===== src/rtl/spi_dac_multi_if.sv =====
// Request/readback bus of the multi-channel SPI DAC writer.
// The master side requests writes and the slave side reports status and readback.
interface spi_dac_multi_if #(
    parameter int unsigned DATA_W = 16,
    parameter int unsigned NCH    = 4
);
    localparam int unsigned CH_W = (NCH > 1) ? $clog2(NCH) : 1;

    logic [NCH*DATA_W-1:0] ch_data;
    logic [NCH-1:0]        ch_mask;
    logic                  start;
    logic                  busy;
    logic                  done;
    logic [DATA_W-1:0]     rd_data;
    logic [CH_W-1:0]       rd_ch;
    logic                  rd_valid;

    modport master (
        output ch_data, ch_mask, start,
        input  busy, done, rd_data, rd_ch, rd_valid
    );

    modport slave (
        input  ch_data, ch_mask, start,
        output busy, done, rd_data, rd_ch, rd_valid
    );
endinterface


===== src/rtl/spi_dac_multi.sv =====
// Writes every masked channel to its own SPI DAC in ascending order, then pulses the
// shared LDAc once so all DAC outputs update together. SDO readback is captured per frame.
module spi_dac_multi #(
    parameter int unsigned DATA_W    = 16,
    parameter int unsigned NCH       = 4,
    parameter int unsigned CLK_DIV   = 3,
    parameter int unsigned LDAC_W    = 2,
    parameter int unsigned CS_GAP    = 2,
    parameter bit          MSB_FIRST = 1'b1
) (
    input  logic           clk,
    input  logic           rst_l,
    spi_dac_multi_if.slave bus,
    input  logic           SDO,
    output logic           SDI,
    output logic           SCK,
    output logic [NCH-1:0] CSn,
    output logic           LDAc,
    output logic           CLRn
);
    localparam int unsigned CH_W     = (NCH > 1) ? $clog2(NCH) : 1;
    localparam int unsigned BIT_W    = $clog2(DATA_W + 1);
    localparam int unsigned DIV_W    = $clog2(CLK_DIV + 1);
    localparam int unsigned WAIT_MAX = (CS_GAP > LDAC_W) ? CS_GAP : LDAC_W;
    localparam int unsigned WAIT_W   = $clog2(WAIT_MAX + 1);

    localparam logic [DIV_W-1:0]  DIV_LAST  = DIV_W'(CLK_DIV - 1);
    localparam logic [WAIT_W-1:0] GAP_LAST  = WAIT_W'(CS_GAP - 1);
    localparam logic [WAIT_W-1:0] LDAC_LAST = WAIT_W'(LDAC_W - 1);
    localparam logic [BIT_W-1:0]  BIT_LAST  = BIT_W'(DATA_W);

    typedef enum logic [2:0] {
        StIdle, StSelect, StCsSetup, StShift, StCsHold, StGap, StLdac, StDone
    } state_e;

    state_e                state_q;
    logic [NCH*DATA_W-1:0] data_q;
    logic [NCH-1:0]        mask_q;
    logic [CH_W-1:0]       ch_q;
    logic [DATA_W-1:0]     tx_q;
    logic [DATA_W-1:0]     rx_q;
    logic [BIT_W-1:0]      bit_cnt_q;
    logic [DIV_W-1:0]      div_cnt_q;
    logic [WAIT_W-1:0]     wait_cnt_q;

    logic [CH_W-1:0]   sel_ch;
    logic [DATA_W-1:0] sel_word;
    logic [DATA_W-1:0] tx_shift;
    logic [DATA_W-1:0] rx_next;
    logic              first_bit;
    logic              next_bit;
    logic              div_end;

    assign CLRn = rst_l;

    always_comb begin
        sel_ch = '0;
        // Scan downwards so the lowest set bit wins.
        for (int i = int'(NCH) - 1; i >= 0; i--) begin
            if (mask_q[i]) sel_ch = CH_W'(i);
        end
        sel_word  = data_q[sel_ch*DATA_W +: DATA_W];
        first_bit = MSB_FIRST ? sel_word[DATA_W-1] : sel_word[0];
        tx_shift  = MSB_FIRST ? {tx_q[DATA_W-2:0], 1'b0} : {1'b0, tx_q[DATA_W-1:1]};
        next_bit  = MSB_FIRST ? tx_shift[DATA_W-1] : tx_shift[0];
        rx_next   = MSB_FIRST ? {rx_q[DATA_W-2:0], SDO} : {SDO, rx_q[DATA_W-1:1]};
        div_end   = (div_cnt_q == DIV_LAST);
    end

    always_ff @(posedge clk or negedge rst_l) begin
        if (!rst_l) begin
            state_q      <= StIdle;
            data_q       <= '0;
            mask_q       <= '0;
            ch_q         <= '0;
            tx_q         <= '0;
            rx_q         <= '0;
            bit_cnt_q    <= '0;
            div_cnt_q    <= '0;
            wait_cnt_q   <= '0;
            SDI          <= 1'b0;
            SCK          <= 1'b0;
            CSn          <= '1;
            LDAc         <= 1'b1;
            bus.busy     <= 1'b0;
            bus.done     <= 1'b0;
            bus.rd_data  <= '0;
            bus.rd_ch    <= '0;
            bus.rd_valid <= 1'b0;
        end else begin
            bus.done     <= 1'b0;
            bus.rd_valid <= 1'b0;
            unique case (state_q)
                StIdle: begin
                    if (bus.start) begin
                        data_q   <= bus.ch_data;
                        mask_q   <= bus.ch_mask;
                        // An empty request only shows busy in its done cycle.
                        bus.busy <= |bus.ch_mask;
                        state_q  <= StSelect;
                    end
                end
                StSelect: begin
                    if (mask_q == '0) begin
                        bus.busy <= 1'b1;
                        bus.done <= 1'b1;
                        state_q  <= StDone;
                    end else begin
                        ch_q           <= sel_ch;
                        mask_q[sel_ch] <= 1'b0;
                        CSn            <= ~(NCH'(1) << sel_ch);
                        tx_q           <= sel_word;
                        SDI            <= first_bit;
                        div_cnt_q      <= '0;
                        state_q        <= StCsSetup;
                    end
                end
                StCsSetup: begin
                    if (div_end) begin
                        div_cnt_q <= '0;
                        SCK       <= 1'b1;
                        rx_q      <= rx_next;
                        bit_cnt_q <= BIT_W'(1);
                        state_q   <= StShift;
                    end else begin
                        div_cnt_q <= div_cnt_q + DIV_W'(1);
                    end
                end
                StShift: begin
                    if (div_end) begin
                        div_cnt_q <= '0;
                        if (SCK) begin
                            SCK <= 1'b0;
                            if (bit_cnt_q != BIT_LAST) begin
                                tx_q <= tx_shift;
                                SDI  <= next_bit;
                            end
                        end else if (bit_cnt_q == BIT_LAST) begin
                            state_q <= StCsHold;
                        end else begin
                            SCK       <= 1'b1;
                            rx_q      <= rx_next;
                            bit_cnt_q <= bit_cnt_q + BIT_W'(1);
                        end
                    end else begin
                        div_cnt_q <= div_cnt_q + DIV_W'(1);
                    end
                end
                StCsHold: begin
                    if (div_end) begin
                        div_cnt_q    <= '0;
                        CSn          <= '1;
                        SDI          <= 1'b0;
                        bus.rd_data  <= rx_q;
                        bus.rd_ch    <= ch_q;
                        bus.rd_valid <= 1'b1;
                        wait_cnt_q   <= '0;
                        state_q      <= StGap;
                    end else begin
                        div_cnt_q <= div_cnt_q + DIV_W'(1);
                    end
                end
                StGap: begin
                    if (wait_cnt_q == GAP_LAST) begin
                        wait_cnt_q <= '0;
                        if (mask_q != '0) begin
                            state_q <= StSelect;
                        end else begin
                            LDAc    <= 1'b0;
                            state_q <= StLdac;
                        end
                    end else begin
                        wait_cnt_q <= wait_cnt_q + WAIT_W'(1);
                    end
                end
                StLdac: begin
                    if (wait_cnt_q == LDAC_LAST) begin
                        wait_cnt_q <= '0;
                        LDAc       <= 1'b1;
                        bus.done   <= 1'b1;
                        state_q    <= StDone;
                    end else begin
                        wait_cnt_q <= wait_cnt_q + WAIT_W'(1);
                    end
                end
                StDone: begin
                    bus.busy <= 1'b0;
                    state_q  <= StIdle;
                end
                default: state_q <= StIdle;
            endcase
        end
    end
endmodule


===== src/flat_wrapper.sv =====
// flat-port wrapper written by rule: the top's interface ports become plain ports
module spi_dac_multi_flat 
#(
    parameter int unsigned DATA_W    = 16,
    parameter int unsigned NCH       = 4,
    parameter int unsigned CLK_DIV   = 3,
    parameter int unsigned LDAC_W    = 2,
    parameter int unsigned CS_GAP    = 2,
    parameter bit          MSB_FIRST = 1'b1
)
  (clk, rst_l, SDO, SDI, SCK, CSn, LDAc, CLRn, bus_ch_data, bus_ch_mask, bus_start, bus_busy, bus_done, bus_rd_data, bus_rd_ch, bus_rd_valid);
  spi_dac_multi_if #(.DATA_W(DATA_W), .NCH(NCH)) bus_i ();
  input  logic clk;
  input  logic rst_l;
  input  logic SDO;
  output logic SDI;
  output logic SCK;
  output logic [NCH-1:0] CSn;
  output logic LDAc;
  output logic CLRn;
  input wire logic [$bits(bus_i.ch_data)-1:0] bus_ch_data;
  input wire logic [$bits(bus_i.ch_mask)-1:0] bus_ch_mask;
  input wire logic [$bits(bus_i.start)-1:0] bus_start;
  output wire logic [$bits(bus_i.busy)-1:0] bus_busy;
  output wire logic [$bits(bus_i.done)-1:0] bus_done;
  output wire logic [$bits(bus_i.rd_data)-1:0] bus_rd_data;
  output wire logic [$bits(bus_i.rd_ch)-1:0] bus_rd_ch;
  output wire logic [$bits(bus_i.rd_valid)-1:0] bus_rd_valid;
  assign bus_i.ch_data = bus_ch_data;
  assign bus_i.ch_mask = bus_ch_mask;
  assign bus_i.start = bus_start;
  assign bus_busy = bus_i.busy;
  assign bus_done = bus_i.done;
  assign bus_rd_data = bus_i.rd_data;
  assign bus_rd_ch = bus_i.rd_ch;
  assign bus_rd_valid = bus_i.rd_valid;
  spi_dac_multi #(.DATA_W(DATA_W), .NCH(NCH), .CLK_DIV(CLK_DIV), .LDAC_W(LDAC_W), .CS_GAP(CS_GAP), .MSB_FIRST(MSB_FIRST)) u_core (.clk(clk), .rst_l(rst_l), .bus(bus_i), .SDO(SDO), .SDI(SDI), .SCK(SCK), .CSn(CSn), .LDAc(LDAc), .CLRn(CLRn));
endmodule

===== config.mk =====
export PLATFORM = ihp-sg13g2
export DESIGN_NAME = spi_dac_multi_flat
export DESIGN_NICKNAME = d
export VERILOG_FILES = /design/src/rtl/spi_dac_multi_if.sv /design/src/rtl/spi_dac_multi.sv /design/src/flat_wrapper.sv
export SDC_FILE = /design/constraint.sdc
export NUM_CORES = 1
export LEC_CHECK = 0
export BUFFER_PORTS_ARGS = -buffer_cell sg13g2_buf_2
export CORE_ASPECT_RATIO = 0.5
export CORE_MARGIN = 17
export CORE_UTILIZATION = 63
export CTS_BUF_LIST = sg13g2_buf_8
export DETAILED_ROUTE_END_ITERATION = 10
export PLACE_DENSITY = 0.89
export SYNTH_ARGS = -nofsm -noshare
export SYNTH_HDL_FRONTEND = slang
export SYNTH_SLANG_ARGS = --single-unit

===== constraint.sdc =====
create_clock -name clk -period 2.45 [get_ports clk]
set_input_delay 0 -clock clk [delete_from_list [all_inputs] [get_ports clk]]
set_output_delay 0 -clock clk [all_outputs]
set_load 0.02 [all_outputs]

==> run metrics, run 1 <==
XOR/XNOR share of the synthesized area=less than 1%; Pre-Repair DR Iteration Count=5; Netlist Area Pre-Place=around 12000 µm²; final setup fails=0; Max Cap Viol=0; Worst Max-Slew Pin Slew=roughly 450 ps; simple-gate share of the synthesized area=11.8%; GRT Total Usage=12.9%; initial antenna violation count=0; worst setup margin=~610 ps; CTS tree=built; Die Span Y=approximately 130 µm; Final Hold Viols=0; CTS max path bufs=3; worst clock skew=8.30 ps; Slowest cell on crit path=dlygate4sd3_1; Tmin final=roughly 1800 ps; NumNets Final=~900; Cell variety after synth=35; drt total wl=~29000 µm; Reg clk slew, reported paths=30 ps; vias=about 6000; CP max FO=8; DIE WIDTH=roughly 230 µm; most common cell after layout, fill and taps aside=dfrbpq_1; top cell type's share of synthesized area=56.8%; number of buffers created by CTS=a little under 50; CP Buf/Inv Count=3; #FFs+latches synth=approximately 140; largest net degree at the start of global routing=17; post-DR wirelength/cell=around 35 µm; period utilisation layout=about three quarters; via density per instance=7.07; HPWL Detailed=about 16000 µm; number of post-CTS setup repair buffers=0; PwrDens=around 630 nW/µm²; failing checks=max-fanout violations; first-pass GRT wire length=between 40000 and 50000 µm; FF-to-FF End=u_core.mask_q[2]$_DFFE_PN0P_; Hold/Removal Path Class=input pin to async pin; total congestion overflow=0; post-synthesis average cell area=between 20 and 25 µm²; initial drt markers=approximately 640; Remaining DRCs=0; WP data required=2640 ps; Initial Util=between 60% and 70%; Max VDD drop=around 10 mV; yosys warns=1; ratio of cells with drive above 1 in the final layout=about a fifth; Core Area=18500 µm²; Synth area leaders=dfrbpq_1 (57%), mux2_1 (16%), o21ai_1 (4.3%); complex-gate fraction of the synthesized area=a little under a tenth; Rel. slew slack=slightly above 80%; remaining antenna violation count after routing=0; clk sinks=around 140; TAP cells=0; pins over their fanout limit=1; htree depth=5; setup tns final=0 ps; Slew Viols, Final=0; status=finished with violations; WP data arrival=2030 ps; hold-fix buffers at CTS=70; FP Rows=25; worst reg-to-reg path cell count=7; pre-CTS setup slack=around 900 ps; commonest cells after routing, fill and taps aside=dfrbpq_1 (141), mux2_1 (106), buf_2 (100), buf_1 (78), dlygate4sd3_1 (70); Gate Count Post-Synth=about 590; RSZ-0062 raised after global routing=no; Filler cells=512; largest area contributor in the synthesized netlist=dfrbpq_1; die area=roughly 30000 µm²; RD Place Congestion=about 0.5; CP peak stage delay=390 ps; worst flop-to-flop path startpoint=u_core.state_q[1]$_DFFE_PN0P_; # port buffers=100; Worst-Skew Late Latency=approximately 310 ps; CP Launch Type=flip-flop; Boundary Pins=~100; number of global-route vias before repair=roughly 6000; mux contribution to synthesized area=between 15 and 20%; Antenna Cells=0; fmax=approximately 0.54 GHz; sequential share of the synthesized area=a little under three fifths; kind of critical path=flip-flop to flip-flop; R2R Setup Slk=between 600 and 700 ps; largest family of logic cells by synthesized area=multiplexers; critical path capture point type=flip-flop; Crit path max-delay family=buffers and inverters; Root Buffer=buf_8; syn nets=659; critical-path cell list=buf_1, nor4_1, buf_1, nor2_1, o21ai_1, o21ai_1, dlygate4sd3_1; P&R area growth vs syn=26.3%; LEAKAGE=about 360 nW; cts repair resizes=0
metrics by stage:
stage | hold slack (ps) | std cells | total power [mW] | utilization [%] | area (µm²)
floorplan | 91.4 | 587 | 6.49 | - | 12200
global placement | 186 | 721 | 6.86 | 70.2 | 13000
detailed placement | 188 | 721 | 6.96 | 70.2 | 13000
CTS | 42.1 | 853 | 9.30 | 83.0 | 15400
global route | 64.0 | 853 | 9.97 | 83.0 | 15400
finish | 76.7 | 853 | 9.63 | 83.0 | 15400
logic make-up after synthesis:
group	count (synthesis)
simple gates	162
flops	141
compound gates	112
mux	106
buf+inv	65
xor+xnor	1
cells in the mapped netlist:
cell type  number
xnor2_1         1
nand4_1         2
buf_4           8
buf_16          2
inv_2           2
a21oi_2         2
nor2b_2         2
nor3_2          2
nand3b_1        3
or2_1           2
nand2b_2        3
nand2b_1       17
buf_8          10
nor3_1          8
nand2_1        38
mux2_1        106
inv_1          19
o21ai_1        57
a22oi_1        39
dfrbpq_1      141
or3_1           2
nor2_1         30
or4_1           2
and2_2          1
nor2_2          3
nor4_1          2
a221oi_1        3
nor2b_1         6
a21o_1          2
nand3_1        37
a21oi_1         9
buf_1          10
nand2_2         1
buf_2          14
and2_1          1
registers in the layout (all words and copies together), names as in the netlist:
signal / count
u_core.CSn: 4
u_core.LDAc: 1
u_core.SCK: 1
u_core.SDI: 1
u_core.bit_cnt_q: 5
u_core.bus.busy: 1
u_core.bus.done: 1
u_core.bus.rd_ch: 2
u_core.bus.rd_data: 16
u_core.bus.rd_valid: 1
u_core.ch_q: 2
u_core.data_q: 64
u_core.div_cnt_q: 2
u_core.mask_q: 4
u_core.rx_q: 16
u_core.state_q: 3
u_core.tx_q: 15
u_core.wait_cnt_q: 2
where the power goes:
group | internal (mW) | switching [mW]
combinational | 1.16 | 1.44
sequential | 4.31 | 0.437
clock | 1.48 | 0.800
total | 6.95 | 2.68
per-layer routing:
layer   track usage [%]  wire [µm]
Metal5                0        186
Metal4             1.62       3090
Metal3             17.8      11400
Metal2             34.6      14800
worst max path at each step:
| stage | slack (ps) | from | endpoint | cells after the start |
|---|---|---|---|---|
| 2_1_floorplan | 1340 | u_core.bit_cnt_q[0]$_DFFE_PN0P_ | u_core.rx_q[0]$_DFFE_PN0P_ | 6 |
| 3_5_place_dp | 880 | u_core.state_q[0]$_DFFE_PN0P_ | u_core.tx_q[5]$_DFFE_PN0P_ | 7 |
| 3_3_place_gp | 950 | u_core.bit_cnt_q[0]$_DFFE_PN0P_ | u_core.rx_q[9]$_DFFE_PN0P_ | 6 |
| 4_1_cts | 740 | u_core.state_q[0]$_DFFE_PN0P_ | u_core.mask_q[2]$_DFFE_PN0P_ | 7 |
| 6_report | 610 | u_core.state_q[1]$_DFFE_PN0P_ | u_core.mask_q[2]$_DFFE_PN0P_ | 7 |
| 5_1_grt | 560 | u_core.state_q[1]$_DFFE_PN0P_ | u_core.mask_q[2]$_DFFE_PN0P_ | 7 |
final cells by class:
class / instances / area (µm²) / share of cell area, %
Sequential cell: 141 / 6910 / 45.0
Multi-Input combinational cell: 381 / 4490 / 29.2
Timing Repair Buffer: 248 / 2620 / 17.0
Clock buffer: 49 / 1160 / 7.53
Inverter: 21 / 118 / 0.768
Clock inverter: 13 / 70.8 / 0.461
(Power assumes the default switching activity.)
==> run 2, diff against run 1 <==
CORE_UTILIZATION = 53   (was 63)
PLACE_DENSITY = 0.8   (was 0.89)
clock period = 1.62 ns   (was 2.45 ns; I/O delays follow)
==> run 2 against run 1 <==
Against the previous run: the flow still finishes with violations (max-fanout violations); non-clock buffer count grew 3; via count shrank 8.2%; die area grew 15%; fmax grew 28%; largest cell class unchanged.
==> run metrics, run 2 (same netlist as run 1, synthesis figures left out) <==
# port buffers=100 (unchanged); register area=6910 µm² (unchanged); CP Launch Type=flip-flop; number of post-CTS setup repair buffers=0 (unchanged); final instance area=15500 µm² (+0.61%); worst reg-to-reg path cell count=6 (-1); CTS max path bufs=3 (unchanged); TAP cells=0 (unchanged); Hold/Removal Path Class=input pin to async pin; Filler cells=881 (+72%); Reg clk slew, reported paths=30 ps (about the same); Final Hold Viols=0 (unchanged); Slowest cell on crit path=dfrbpq_1; Boundary Pins=101 (unchanged); Tmin final=1440 ps (-402 ps); LEAKAGE=541 nW (+50%); critical-path cell list=buf_1, nor4_1, buf_1, buf_4, buf_1, mux2_1; Max Cap Viol=0 (unchanged); Antenna Cells=0 (unchanged); initial antenna violation count=0 (unchanged); FF-to-FF End=u_core.data_q[9]$_DFFE_PN0P_; ratio of cells with drive above 1 in the final layout=20.4% (+1.1 points); most common cell after layout, fill and taps aside=dfrbpq_1; pins over their fanout limit=1 (unchanged); Pre-Repair DR Iteration Count=4 (-1); Core Area=21800 µm² (+18%); P&R area growth vs syn=27.1%; WP data arrival=1620 ps (-410 ps); Worst Max-Slew Pin Slew=384 ps (-61.2 ps); htree depth=5 (unchanged); R2R Setup Slk=180 ps (-430 ps); CP max FO=8 (unchanged); failing checks=max-fanout violations; NumNets Final=917 (+0.33%); CP peak stage delay=230 ps (-160 ps); post-DR wirelength/cell=29.4 µm (-15%); die area=35000 µm² (+15%); fmax=0.693 GHz (+28%); number of buffers created by CTS=49 (unchanged); dpl cells=724 (+0.42%); WP data required=1800 ps (-840 ps); vias=5539 (-8.2%); total congestion overflow=0 (unchanged); Largest Register=u_core.data_q; worst clock skew=8.75 ps (+0.450 ps); biggest regs=u_core.data_q: 64 flops, u_core.bus.rd_data: 16 flops, u_core.rx_q: 16 flops; setup tns final=0 ps (unchanged); first-pass GRT wire length=39700 µm (-12%); GRT Total Usage=9.69% (-3.2 points); Max VDD drop=15.8 mV (+56%); initial drt markers=486 (-25%); cts repair resizes=0 (unchanged); Root Buffer=buf_8; CP dominant cell by count=buf_1; RSZ-0062 raised after global routing=no; fin util=70.9% (-12 points); period utilisation layout=89.0% (+14 points); DIE WIDTH=248 µm (+7.7%); via density per instance=6.47 (-8.5%); RD Place Congestion=0.503 (-1.9%); Rel. slew slack=84.7% (+2.4 points); Worst-Skew Late Latency=300 ps (about the same); max reg flops=64 (unchanged); critical path capture point type=flip-flop; Remaining DRCs=0 (unchanged); WHS=109 ps (+31.9 ps); status=finished with violations; HPWL Detailed=16700 µm (+1.8%); Multi-input gate area=4490 µm² (unchanged); commonest cells after routing, fill and taps aside=dfrbpq_1 (141), mux2_1 (106), buf_2 (105), buf_1 (71), dlygate4sd3_1 (70); largest net degree at the start of global routing=17 (unchanged); number of global-route vias before repair=5665 (-5.6%); Initial Util=55.8% (-9.9 points); Die Span Y=141 µm (+6.7%); Layout Cells excl Fill=856 (+0.35%); remaining antenna violation count after routing=0 (unchanged); clk sinks=141 (unchanged); Slew Viols, Final=0 (unchanged); final setup fails=0 (unchanged); FP Rows=27 (+8.0%); kind of critical path=flip-flop to flip-flop; worst flop-to-flop path startpoint=u_core.state_q[0]$_DFFE_PN0P_; Placed Instance Area=13100 µm² (+0.73%); CTS tree=built; drt total wl=25200 µm (-15%); PwrDens=919 nW/µm² (+47%)
run 2: cell count changes in the layout (fill, tap and decap cells not counted), sizes merged:
cell / before / now
buf: 227 / 230
run 2: layer usage:
| metal | track usage (%) | wire length [µm] |
|---|---|---|
| Metal5 | 0 | 2 |
| Metal4 | 1.05 | 1790 |
| Metal3 | 13.7 | 9910 |
| Metal2 | 25.6 | 13500 |
run 2: how the worst max path moves through the flow:
| stage | endpoint | from | slack (ps) | cells after the start |
|---|---|---|---|---|
| floorplan | u_core.rx_q[0]$_DFFE_PN0P_ | u_core.bit_cnt_q[0]$_DFFE_PN0P_ | 510 | 6 |
| global placement | u_core.data_q[59]$_DFFE_PN0P_ | u_core.state_q[0]$_DFFE_PN0P_ | 280 | 6 |
| detailed placement | u_core.data_q[58]$_DFFE_PN0P_ | u_core.state_q[0]$_DFFE_PN0P_ | 240 | 6 |
| CTS | u_core.data_q[58]$_DFFE_PN0P_ | u_core.state_q[0]$_DFFE_PN0P_ | 220 | 6 |
| global route | u_core.tx_q[1]$_DFFE_PN0P_ | u_core.mask_q[0]$_DFFE_PN0P_ | 100 | 7 |
| finish | u_core.data_q[9]$_DFFE_PN0P_ | u_core.state_q[0]$_DFFE_PN0P_ | 180 | 6 |
run 2: worst max-delay path: cells and delay by family (launching register included):
family / cells / cell delay [ps]
and+or+nand+nor: 1 / 220
DFF: 1 / 230
muxes: 1 / 220
buffers and inverters: 4 / 650
run 2: layout make-up:
type | count | area share [%]
Clock buffer | 49 | 7.48
Multi-Input combinational cell | 381 | 29.1
Inverter | 21 | 0.763
Clock inverter | 13 | 0.458
Sequential cell | 141 | 44.7
Timing Repair Buffer | 251 | 17.5
run 2: power breakdown:
| part | total (mW) | internal (mW) | switching [mW] |
|---|---|---|---|
| sequential | 7.15 | 6.52 | 0.628 |
| combinational | 3.64 | 1.78 | 1.87 |
| clock | 3.40 | 2.23 | 1.17 |
run 2: metrics by stage:
stage	power, mW	setup WS, ps
floorplan	9.82	507
CTS	14.1	223
finish	14.2	178
global placement	10.4	279
global route	14.8	104
detailed placement	10.6	236
run 2: what timing repair did:
item / in CTS / in global routing
endpoints found under the setup margin: 0 / 0
hold buffers: 70 / 0
hold endpoints to repair: 69 / 0
==> run 3, diff against run 2 <==
clock period = 1.3 ns   (was 1.62 ns; I/O delays follow)
==> run 3 against run 2 <==
Against the previous run: die area is the same; clock power grew 25%; core utilization grew 1.3 points; sequential share of layout area shrank 0.80 points; the run still ends with max-fanout violations unresolved; power grew 26%; largest power group unchanged; clock-buffer cell count is the same; critical path depth grew 1; flip-flop and latch count is the same; via count shrank 1.3%.
==> run metrics, run 3 (same netlist as run 1, synthesis figures left out) <==
clk sinks=141 (unchanged); Comb power frac=26.5% (+0.8 points); Largest Register=u_core.data_q; drt total wl=25100 µm (-0.41%); Initial Util=55.8% (unchanged); crit path to=u_core.tx_q[1]$_DFFE_PN0P_; dpl cells=733 (+1.2%); Min-Delay Path Depth=3; status=finished with violations; Slowest cell on crit path=dfrbpq_1; ratio of cells with drive above 1 in the final layout=23.1% (+2.7 points); worst flop-to-flop path startpoint=u_core.bit_cnt_q[1]$_DFFE_PN0P_; Final Hold Viols=0 (unchanged); Layout Cells excl Fill=873 (+2.0%); GRT Total Usage=9.54% (-0.15 points); Pre-Repair DR Iteration Count=4 (unchanged); biggest regs=u_core.data_q: 64 flops, u_core.bus.rd_data: 16 flops, u_core.rx_q: 16 flops; initial drt markers=478 (-1.6%); pre-CTS setup slack=0.399 ps (-236 ps); # port buffers=100 (unchanged); Max VDD drop=17.5 mV (+11%); worst setup margin=67.9 ps (-110 ps); Tmin final=1230 ps (-210 ps); post-DR wirelength/cell=28.7 µm (-2.3%); worst reg-to-reg path cell count=7 (+1); PwrDens=1130 nW/µm² (+24%); P&R area growth vs syn=29.5%; CTS tree=built; WP data arrival=1390 ps (-230 ps); FP Rows=27 (unchanged); failing checks=max-fanout violations; CP peak stage delay=220 ps (about the same); htree depth=5 (unchanged); RSZ-0062 raised after global routing=no; critical path startpoint=u_core.bit_cnt_q[1]$_DFFE_PN0P_; Hold/Removal Path Class=input pin to flip-flop; Rel. slew slack=89.4% (+4.7 points); period utilisation layout=94.8% (+5.8 points); critical-path cell list=nor3_2, a21oi_2, a22oi_1, buf_8, buf_1, nand2_1, o21ai_1; final instance area=15700 µm² (+1.9%); Root Buffer=buf_8; Placed Instance Area=13300 µm² (+1.6%); Net Sw Frac=25.6% (-0.26 points); largest net degree at the start of global routing=17 (unchanged); via density per instance=6.26 (-3.3%); final setup fails=0 (unchanged); Antenna Cells=0 (unchanged); initial antenna violation count=0 (unchanged); Reg clk slew, reported paths=20 ps (about the same); DIE WIDTH=248 µm (unchanged); CP max FO=8 (unchanged); Net Sw Power=4.57 mW (+25%); HPWL Detailed=16700 µm (about the same); TAP cells=0 (unchanged); first-pass GRT wire length=39000 µm (-1.6%); fmax=0.812 GHz (+17%); Slew Viols, Final=0 (unchanged); Filler cells=874 (-0.79%); number of buffers created by CTS=49 (unchanged); die area=35000 µm² (unchanged); Internal=13.3 mW (+26%); fin util=72.2% (+1.3 points); Max Cap Viol=0 (unchanged); most common cell after layout, fill and taps aside=dfrbpq_1; total congestion overflow=0 (unchanged); RD Place Congestion=0.498 (-1.1%); Boundary Pins=101 (unchanged); sequential power share=49.8% (-0.6 points); WHS=254 ps (+146 ps); Core Area=21800 µm² (unchanged); vias=5465 (-1.3%); Worst-Skew Late Latency=310 ps (about the same); number of global-route vias before repair=5598 (-1.2%); total power=17.9 mW (+26%); WP data required=1460 ps (-340 ps); critical path capture point type=flip-flop; NumNets Final=934 (+1.9%); commonest cells after routing, fill and taps aside=dfrbpq_1 (139), buf_2 (120), mux2_1 (106), dlygate4sd3_1 (71), buf_1 (62); CTS max path bufs=3 (unchanged); Remaining DRCs=0 (unchanged); R2R Setup Slk=70 ps (-110 ps); max reg flops=64 (unchanged); FF-to-FF End=u_core.tx_q[1]$_DFFE_PN0P_; Clock Power Share=23.7% (-0.3 points); Worst Max-Slew Pin Slew=266 ps (-119 ps); Die Span Y=141 µm (unchanged); kind of critical path=flip-flop to flip-flop; setup tns final=0 ps (unchanged); LEAKAGE=529 nW (-2.1%); CP Launch Type=flip-flop; worst clock skew=17.5 ps (+8.73 ps); remaining antenna violation count after routing=0 (unchanged); pins over their fanout limit=1 (unchanged)
==> run 3: cell types whose count changed in the layout (fill, tap and decap cells not counted), sizes merged <==
cell | previous run | this run
dlygate4sd3 | 70 | 71
buf | 230 | 246
==> run 3: per-layer routing <==
layer	up-vias	wire, µm	global-route usage, %
Metal5	-	0	0
Metal4	0	1200	0.294
Metal3	203	9920	13.7
Metal2	2514	14000	25.7
Metal1	2748	-	-
==> run 3: what timing repair did <==
item | CTS | global route
setup buffers | 0 | 7
pin swaps | 0 | 6
endpoints found under the setup margin | 2 | 41
resized for setup | 1 | 5
hold buffers | 71 | 0
hold endpoints to repair | 71 | 0
==> run 3: final cells by class <==
class	count	area, µm²	area share, %
clock buffers	49	1160	7.34
clock inverters	13	70.8	0.450
inverters	21	118	0.749
multi-input cells	381	4490	28.5
flip-flops and latches	141	6910	43.9
repair buffers	268	3000	19.0
==> run 3: worst min-delay path by stage <==
stage / start / endpoint
floorplan: rst_l / CLRn
global placement: bus_ch_data[0] / u_core.data_q[0]$_DFFE_PN0P_
detailed placement: bus_ch_mask[3] / u_core.mask_q[3]$_DFFE_PN0P_
CTS: bus_ch_data[16] / u_core.data_q[16]$_DFFE_PN0P_
global route: bus_ch_data[55] / u_core.data_q[55]$_DFFE_PN0P_
finish: bus_ch_data[36] / u_core.data_q[36]$_DFFE_PN0P_
==> run 3: power groups by stage <==
stage | combinational [mW] | sequential, mW | clock, mW
6_report | 4.73 | 8.89 | 4.24
4_1_cts | 4.57 | 8.87 | 4.23
2_1_floorplan | 3.58 | 8.65 | 0
5_1_grt | 5.17 | 9.04 | 4.48
3_3_place_gp | 4.27 | 8.87 | 0
3_5_place_dp | 4.39 | 8.90 | 0
==> run 3: critical path, delay by kind of cell (launching register included) <==
| kind | cells | cell delay, ps |
|---|---|---|
| and+or+nand+nor | 2 | 270 |
| AOI/OAI and AO/OA | 3 | 350 |
| buffers and inverters | 2 | 270 |
| DFF | 1 | 220 |
